## src/rtl/msu_sd_pkg.sv

```systemverilog
// Shared constants, FSM state type and the byte-offset compare used by the
// MSU sector responder.
package msu_sd_pkg;

    localparam int SECTOR_BYTES = 512;
    localparam int SECTOR_WORDS = 256;
    localparam int OFF_W        = 41;

    typedef enum logic [2:0] {
        IDLE,
        ACK_WAIT,
        FETCH,
        WRITE,
        GAP,
        DONE
    } sd_state_e;

    // True when a byte offset lies at or beyond the end of the image.
    function automatic logic off_at_or_past(input logic [OFF_W-1:0] off,
                                            input logic [63:0]      size);
        return {23'd0, off} >= size;
    endfunction

endpackage

```

## src/rtl/msu_sd_zero_fill.sv

```systemverilog
// Decides whether a word must be fetched and masks image bytes that fall
// past the end of the image.
module msu_sd_zero_fill
    import msu_sd_pkg::*;
(
    input  logic [OFF_W-1:0] off,
    input  logic [63:0]      size,
    input  logic [15:0]      mem_rdata,
    output logic [15:0]      data,
    output logic             need_fetch
);

    logic last_byte_only;

    assign need_fetch     = !off_at_or_past(off, size);
    // Only the low (even) byte of this word is still inside the image.
    assign last_byte_only = ({23'd0, off} + 64'd1) == size;

    assign data = !need_fetch    ? 16'h0000 :
                  last_byte_only ? {8'h00, mem_rdata[7:0]} :
                                   mem_rdata;

endmodule

```

## src/rtl/msu_sd_sector_responder.sv

```systemverilog
// Host-side responder of the MSU sector-read handshake: acknowledges a
// request and streams one sector of words out of a backing memory.
module msu_sd_sector_responder
    import msu_sd_pkg::*;
#(
    parameter int SECTOR_WORDS = msu_sd_pkg::SECTOR_WORDS,
    parameter int ACK_LATENCY  = 4,
    parameter int WR_GAP       = 0,
    parameter int MEM_AW       = 24
) (
    input  logic              clk,
    input  logic              reset,
    input  logic [63:0]       img_size,
    input  logic [31:0]       sd_lba,
    input  logic              sd_rd,
    output logic              sd_ack,
    output logic [7:0]        sd_buff_addr,
    output logic [15:0]       sd_buff_dout,
    output logic              sd_buff_wr,
    output logic [MEM_AW-1:0] mem_addr,
    output logic              mem_rd,
    input  logic [15:0]       mem_rdata,
    input  logic              mem_valid,
    output logic              busy,
    output logic              oob
);

    localparam int               IDX_W    = $clog2(SECTOR_WORDS);
    localparam logic [IDX_W-1:0] IDX_LAST = IDX_W'(SECTOR_WORDS - 1);
    localparam int               BYTE_SH  = $clog2(SECTOR_BYTES);

    sd_state_e        state, state_n;
    logic [15:0]      cnt, cnt_n;
    logic [IDX_W-1:0] idx, idx_n;
    logic [31:0]      lba, lba_n;
    logic [63:0]      size, size_n;
    logic [15:0]      data, data_n;
    logic             pending, pending_n;

    logic [OFF_W-1:0] off;
    logic [OFF_W-1:0] req_off;
    logic [15:0]      zf_data;
    logic             need_fetch;

    assign off     = (OFF_W'(lba) << BYTE_SH) + (OFF_W'(idx) << 1);
    assign req_off = OFF_W'(sd_lba) << BYTE_SH;

    msu_sd_zero_fill u_zero_fill (
        .off        (off),
        .size       (size),
        .mem_rdata  (mem_rdata),
        .data       (zf_data),
        .need_fetch (need_fetch)
    );

    // NOTE: the sequential process only uses non-blocking assignments so every
    // register samples the pre-edge value of every other register.
    always_ff @(posedge clk) begin
        if (reset) begin
            state   <= IDLE;
            cnt     <= '0;
            idx     <= '0;
            lba     <= '0;
            size    <= '0;
            data    <= '0;
            pending <= 1'b0;
        end else begin
            state   <= state_n;
            cnt     <= cnt_n;
            idx     <= idx_n;
            lba     <= lba_n;
            size    <= size_n;
            data    <= data_n;
            pending <= pending_n;
        end
    end

    // NOTE: every combinational output gets a default first, so no path can
    // leave a signal unassigned and infer a latch.
    always_comb begin
        state_n   = state;
        cnt_n     = cnt;
        idx_n     = idx;
        lba_n     = lba;
        size_n    = size;
        data_n    = data;
        pending_n = pending;
        mem_rd    = 1'b0;

        case (state)
            IDLE: begin
                if (sd_rd) begin
                    lba_n   = sd_lba;
                    size_n  = img_size;
                    cnt_n   = 16'(ACK_LATENCY - 1);
                    state_n = ACK_WAIT;
                end
            end
            ACK_WAIT: begin
                if (cnt == '0) begin
                    idx_n   = '0;
                    state_n = FETCH;
                end else begin
                    cnt_n = cnt - 16'd1;
                end
            end
            FETCH: begin
                // A response only counts while a read is outstanding here.
                if (!pending) begin
                    if (need_fetch) begin
                        mem_rd    = 1'b1;
                        pending_n = 1'b1;
                    end else begin
                        data_n  = zf_data;
                        state_n = WRITE;
                    end
                end else if (mem_valid) begin
                    data_n    = zf_data;
                    pending_n = 1'b0;
                    state_n   = WRITE;
                end
            end
            WRITE: begin
                if (idx == IDX_LAST) begin
                    state_n = DONE;
                end else begin
                    idx_n = idx + 1'b1;
                    if (WR_GAP > 0) begin
                        cnt_n   = 16'(WR_GAP - 1);
                        state_n = GAP;
                    end else begin
                        state_n = FETCH;
                    end
                end
            end
            GAP: begin
                if (cnt == '0) begin
                    state_n = FETCH;
                end else begin
                    cnt_n = cnt - 16'd1;
                end
            end
            DONE:    state_n = IDLE;
            default: state_n = IDLE;
        endcase
    end

    assign busy         = state != IDLE;
    assign sd_ack       = (state == FETCH) || (state == WRITE) || (state == GAP);
    assign sd_buff_wr   = state == WRITE;
    assign sd_buff_addr = 8'(idx);
    assign sd_buff_dout = data;
    assign mem_addr     = MEM_AW'(lba) * MEM_AW'(SECTOR_WORDS) + MEM_AW'(idx);
    assign oob          = !reset && (state == IDLE) && sd_rd
                          && off_at_or_past(req_off, img_size);

endmodule

```

## config.mk

```make
export PLATFORM = asap7
export DESIGN_NAME = msu_sd_sector_responder
export DESIGN_NICKNAME = d
export VERILOG_FILES = /design/src/rtl/msu_sd_pkg.sv /design/src/rtl/msu_sd_zero_fill.sv /design/src/rtl/msu_sd_sector_responder.sv
export SDC_FILE = /design/constraint.sdc
export NUM_CORES = 1
export LEC_CHECK = 0
export BUFFER_PORTS_ARGS = -buffer_cell BUFx3_ASAP7_75t_R
export CORE_ASPECT_RATIO = 2
export CORE_MARGIN = 1
export CORE_UTILIZATION = 52
export CORNER = WC
export DETAILED_ROUTE_END_ITERATION = 6
export MAX_ROUTING_LAYER = M5
export PLACE_DENSITY_LB_ADDON = 0.12
export SETUP_SLACK_MARGIN = 5.0
export SLEW_MARGIN = 20
export SYNTH_ARGS = -nofsm -noshare
export SYNTH_HDL_FRONTEND = slang
export SYNTH_SLANG_ARGS = --single-unit
```

## constraint.sdc

```tcl
# times in ps, capacitances in fF
create_clock -name clk -period 700 [get_ports clk]
set_clock_uncertainty 10 [all_clocks]
set_input_delay 140 -clock clk [delete_from_list [all_inputs] [get_ports clk]]
set_output_delay 140 -clock clk [all_outputs]
set_load 2 [all_outputs]
```

==> impl_metrics.tcl, run 1 <==
set metrics [dict create \
    critPathMaxStageDelay_ps 92 \
    core_area_sq_um 233.3 \
    num_rows 80 \
    fp.dieArea_sq_um 304.2 \
    netlist_instances 1018 \
    drt_iter0_markers 137 \
    crit_arrival_ps 637 \
    top_layer "M5" \
    place_congestion 0.5789 \
    startpoint "size[26]" \
    diodes 0 \
    required_ps 550 \
    layout_common_cells "BUFx3, DFFHQNx1, OA211x2, INVx1, AO21x1" \
    p_leak_nw 1771 \
    avgRoutedWirePerCell_microns 2.052 \
    crit_fanout 3 \
    cts_tree "done" \
    vias 8776 \
    path_buf_inv 1 \
    nets 1190 \
    final_antenna_net_count 0 \
    avgSynthCellArea_sq_um 0.1201 \
    switching_share 0.3254 \
    grt_usage 0.1341 \
    relSlewSlack 0.3051 \
    syn-num-nets 1134 \
    synth_seq_cells 140 \
    cts_sinks 140 \
    rsz0062_at_grt "true" \
    route.m3.wl_microns 1227 \
    clkPwrFrac 0.257 \
    p_comb_frac 0.419 \
    numCtsBuffers 17 \
    firstDrtPassIters 4 \
    ys_types 41 \
    crit_path_end_kind "primary output" \
    reg2reg_slack_ps 22 \
    p_per_area_mw_per_mm2 6794 \
    r2r_cells 9 \
    endpoint "mem_rd" \
    peakVddDrop_v 0.004654 \
    routed_via_density 7.038 \
    initial_core_util 0.5241 \
    portBuffers 168 \
    cts-htree-levels 4 \
    violations "setup timing" \
    p_sw_w 0.0003093 \
    root_buffer "BUFx8" \
    min_period_over_period 1.124 \
    m2_length_microns 1018 \
    setup-tns-final_ps -156.4 \
    yosysSeqAreaShare 0.3339 \
    timing_hold_violations_final 0 \
    fin_cells 1247 \
    outcome "finished, violations left" \
    fin_ws_ps -86.52 \
    slowest_stage "DFFHQNx1" \
    maxSlewViolCount 0 \
    path_cells "XNOR2x2 > OA21x2 > AO222x2 > OA211x2 > OR4x1 > AO222x2 > OR2x2 > NOR2x2 > BUFx6f" \
    clkTransAtPathRegs_ps 19 \
    finalSetupViolCount 2 \
    dp_cells 1213 \
    place_hpwl_microns 1904 \
    clock_latency_ps 121 \
    utilization 0.5997 \
    die_h_microns 23.68 \
    area_growth_pct 14.43 \
    grt_first_pass_wirelength_microns 4044 \
    grt_pass1_vias 8178 \
    crit_family "compound AO/OA/AOI/OAI gates" \
    internal_power_w 0.0006394 \
    cp.depth 9 \
    cap_violations 0 \
    cpMostUsedCell "AO222x2" \
    routed-wl-m4_microns 254 \
    seq_power_share 0.324 \
    clockBufferDepth 2 \
    io_pins 169 \
    fmax_mhz 1271 \
    cp-start-kind "flop" \
    drive_gt1_frac 0.4646 \
    worst_pin_slew_ps 222.4 \
    yosysWarnings 1 \
    gr-total-overflow 0 \
    crit_type "flop to primary output" \
    finalWirelength_microns 2559 \
    worstReg2RegStart "cnt[1]" \
    hp-class "input pin to flop" \
    synth_area_sq_um 122.3 \
    final_common_cell "BUFx3" \
    grt_max_degree 69 \
    reg2reg_to "cnt[9]" \
    min_period_ps 786.5 \
    die_w_microns 12.84 \
    drcViolationCount 0 \
]
-- power groups by stage --
stage	logic [W]	registers, W	clock network (W)
3_5_place_dp	0.000395	0.000313	0
6_report	0.000398	0.000308	0.000245
4_1_cts	0.000398	0.000308	0.000248
3_3_place_gp	0.000393	0.000313	0
5_1_grt	0.000418	0.000311	0.000254
2_1_floorplan	0.000383	0.000308	0
-- synthesized netlist by cell type (all sizes together) --
| cell | n | share of area |
|---|---|---|
| AND4 | 22 | 0.019 |
| AO22 | 12 | 0.013 |
| AND5 | 6 | 0.0057 |
| OR4 | 10 | 0.0083 |
| AND2 | 15 | 0.011 |
| AO211 | 1 | 0.0019 |
| OR3 | 14 | 0.010 |
| NAND3 | 1 | 0.0013 |
| OA21 | 26 | 0.022 |
| AO222 | 3 | 0.0043 |
| OAI21 | 4 | 0.0038 |
| OA22 | 4 | 0.0048 |
| OAI22 | 3 | 0.0036 |
| XOR2 | 10 | 0.013 |
| AOI211 | 3 | 0.0043 |
| AOI21 | 24 | 0.023 |
| AOI221 | 1 | 0.0017 |
| AO221 | 8 | 0.0095 |
| INV | 132 | 0.049 |
| NAND2 | 77 | 0.056 |
| AND3 | 15 | 0.011 |
| AO32 | 1 | 0.00095 |
| OR2 | 4 | 0.0029 |
| AO21 | 89 | 0.064 |
| NOR2 | 25 | 0.018 |
| NOR3 | 2 | 0.0026 |
| XNOR2 | 32 | 0.042 |
| MAJ | 14 | 0.015 |
| AOI22 | 6 | 0.0072 |
| BUF | 177 | 0.11 |
| DFFHQN | 140 | 0.33 |
| OR5 | 11 | 0.010 |
| OA211 | 126 | 0.12 |
-- sequential cells by signal, indices dropped and copies added, names as in the netlist --
register      cells
cnt              16
lba              32
pending           1
sd_buff_addr      8
sd_buff_dout     16
size             64
state             3
-- logic make-up after synthesis --
kind of cell,count (synthesis),synth area share
AOI/OAI and AO/OA,311,0.2834
xor gates and xnor gates,42,0.05510
adders and majority gates,14,0.01503
buffers and inverters,309,0.1568
DFF,140,0.3339
and+or+nand+nor,202,0.1558
-- layer usage --
metal | global-route usage | up-vias
M2 | 0.2381 | 4706
M5 | 0.02535 | 0
M4 | 0.03827 | 55
M6 | - | 0
M3 | 0.2019 | 491
M1 | - | 3524
M7 | - | -
-- per-stage QoR --
stage               worst slack [ps]  cell area (sq um)   power, W  hold slack (ps)
finish                        -86.52              139.9  0.0009505            59.79
global placement              -81.40              131.9  0.0007062            82.15
CTS                           -91.92              139.9  0.0009537            58.91
detailed placement            -81.64              131.9  0.0007078            82.48
floorplan                     -6.755              122.5  0.0006912            78.15
global route                  -107.6              139.9  0.0009828            55.03
-- what timing repair did --
action                                 in CTS  in global routing
endpoints found under the hold margin       0                  0
pin swaps                                  15                  4
setup endpoints to repair                   2                  2
hold buffers                                0                  0
gates resized for setup                    11                  2
setup buffers                               2                  0
-- final cells by class --
class / count / area (sq um)
clock buffers: 24 / 6.619
flip-flops and latches: 140 / 40.82
fillers: 1269 / 93.38
well taps: 160 / 4.666
repair buffers: 214 / 18.82
inverters: 132 / 6.007
clock inverters: 8 / 0.6124
multi-input cells: 569 / 62.34
-- worst min-delay path by stage --
stage          endpoint  cells after the start          from  slack, ps
5_1_grt        size[50]                      2  img_size[50]         55
2_1_floorplan    cnt[3]                      1        cnt[3]         78
4_1_cts        size[29]                      2  img_size[29]         59
3_5_place_dp     cnt[3]                      1        cnt[3]         82
6_report       size[29]                      2  img_size[29]         60
3_3_place_gp     cnt[3]                      1        cnt[3]         82
Power figures use the tool's default switching activity.
==> inputs of run 2 (changes only) <==
--- a/config.mk
+++ b/config.mk
@@ -7,4 +7,5 @@
 export LEC_CHECK = 0
 export BUFFER_PORTS_ARGS = -buffer_cell BUFx3_ASAP7_75t_R
+export CAP_MARGIN = 20
 export CORE_ASPECT_RATIO = 2
 export CORE_MARGIN = 1
--- a/constraint.sdc
+++ b/constraint.sdc
@@ -4,3 +4,3 @@
 set_input_delay 140 -clock clk [delete_from_list [all_inputs] [get_ports clk]]
 set_output_delay 140 -clock clk [all_outputs]
-set_load 2 [all_outputs]
+set_load 10 [all_outputs]
==> run 2 against run 1 <==
The run still ends with setup timing unresolved. Cell area grew 2.2%. Global-route usage grew 0.24 points. Sequential share of layout area shrank 0.63 points. Fmax is essentially flat. First-iteration DRC count grew 26%. Utilization grew 1.3 points. Total power grew 7.7%. Die area is the same. Clock power grew 13%. Cell count grew 1.5%. Combinational power grew 10%. Flip-flop and latch count is the same. Critical path type is now input pin to primary output. Critical endpoint is now oob.
==> impl_metrics.tcl, run 2 (synthesis results as in run 1) <==
set metrics [dict create \
    final_common_cell "BUFx3" \
    grt_use_m2 0.2440 \
    relSlewSlack 0.3410 \
    clock_latency_ps 118 \
    diodes 0 \
    routed_via_density 7.000 \
    die_h_microns 23.68 \
    vias 8862 \
    largest_register_ffs 64 \
    place_congestion 0.6066 \
    routed-wl-m4_microns 232 \
    final_antenna_net_count 0 \
    clkTransAtPathRegs_ps 18 \
    grt_usage 0.1365 \
    whs_path_depth 3 \
    holdWs_ps 60.49 \
    fp.dieArea_sq_um 304.2 \
    finish.instance_area_sq_um 143.0 \
    finalWirelength_microns 2602 \
    path_cells "BUFx12f > XNOR2x2 > OA211x2 > OA211x2 > OA21x2 > OR4x1 > AO221x1 > AO222x2 > AND4x1 > OA21x2 > BUFx6f" \
    cts_tree "done" \
    layout_common_cells "BUFx3, DFFHQNx1, OA211x2, INVx1, AO21x1" \
    r2r_cells 10 \
    largestRegisters "size: 64 flops, lba: 32 flops" \
    place_hpwl_microns 1931 \
    grt_pass1_vias 8391 \
    cp-start-kind "input pin" \
    finalSetupViolCount 2 \
    hp-class "input pin to flop" \
    grt_first_pass_wirelength_microns 4123 \
    clockBufferDepth 2 \
    crit_type "input pin to primary output" \
    rsz0062_at_grt "true" \
    firstDrtPassIters 4 \
    route.m3.wl_microns 1248 \
    use_m4 0.03617 \
    io_pins 169 \
    m2_length_microns 1066 \
    setup-tns-final_ps -167.7 \
    m3_usage 0.2051 \
    timing_hold_violations_final 0 \
    crit_arrival_ps 637 \
    p_per_area_mw_per_mm2 7157 \
    violations "setup timing" \
    drt_iter0_markers 172 \
    fin_ws_ps -86.64 \
    fmax_mhz 1271 \
    core_area_sq_um 233.3 \
    initial_core_util 0.5241 \
    slowest_stage "AO222x2" \
    utilization 0.6128 \
    top_register "size" \
    peakVddDrop_v 0.004281 \
    avgRoutedWirePerCell_microns 2.055 \
    min_period_ps 786.6 \
    num_rows 80 \
    portBuffers 168 \
    grt-busiest-layer "M2" \
    p_leak_nw 1830 \
    numCtsBuffers 17 \
    drcViolationCount 0 \
    drive_gt1_frac 0.4747 \
    required_ps 550 \
    critPathMaxStageDelay_ps 65 \
    crit_path_end_kind "primary output" \
    worst_pin_slew_ps 210.9 \
    min_period_over_period 1.124 \
    root_buffer "BUFx8" \
    crit_fanout 3 \
    gr-total-overflow 0 \
    area_growth_pct 16.94 \
    cap_violations 0 \
    place_ws_ps -99.47 \
    die_w_microns 12.84 \
    cts_hold_buf 0 \
    nets 1209 \
    cts-htree-levels 4 \
    post_dp_cell_area_sq_um 133.0 \
    maxSlewViolCount 0 \
    outcome "finished, violations left" \
    grt_max_degree 69 \
    cts_sinks 140 \
]
run 2: path summary, 6_finish.rpt:
kind	slack, ps	endpoint	startpoint
worst max register to register	39	pending	size[26]
worst min register to register	83	cnt[3]	cnt[3]
worst max-delay path	-87	oob	img_size[15]
worst min-delay path	60	sd_buff_dout[10]	mem_rdata[10]
run 2: layer usage:
metal	part of all wire	up-vias
M2	0.41	4782
M5	0.021	0
M4	0.089	58
M3	0.48	460
M6	0	0
M7	0	-
M1	-	3562
run 2: power breakdown:
group	leakage (nW)	internal [W]	total, W	switching, W
combinational	1270	0.000218	0.000439	0.000220
clock	178	0.000194	0.000277	0.0000833
sequential	382	0.000269	0.000306	0.0000370
run 2: critical path, delay by kind of cell:
family                    cells  cell delay, ps
and+or+nand+nor               2              86
xor gates and xnor gates      1              49
buffers and inverters         2              52
AOI/OAI and AO/OA             6             308
run 2: through the flow:
step           cells  total power (W)
6_report        1266         0.001023
3_5_place_dp    1228        0.0007413
4_1_cts         1263         0.001020
5_1_grt         1266         0.001056
3_3_place_gp    1228        0.0007394
2_1_floorplan   1018        0.0007203
run 2: what timing repair did:
action / CTS / global route
setup buffers: 3 / 1
pin swaps: 14 / 10
gates resized for setup: 16 / 6
setup endpoints to repair: 2 / 5
run 2: area by class of cell:
type | instances | area [sq um]
clock buffer | 28 | 8.048
tap | 160 | 4.666
clock inverter | 4 | 0.2916
inverter | 132 | 6.022
sequential | 140 | 40.82
timing repair buffer | 233 | 20.76
multi-input combinational | 569 | 62.34
fill | 1249 | 90.32
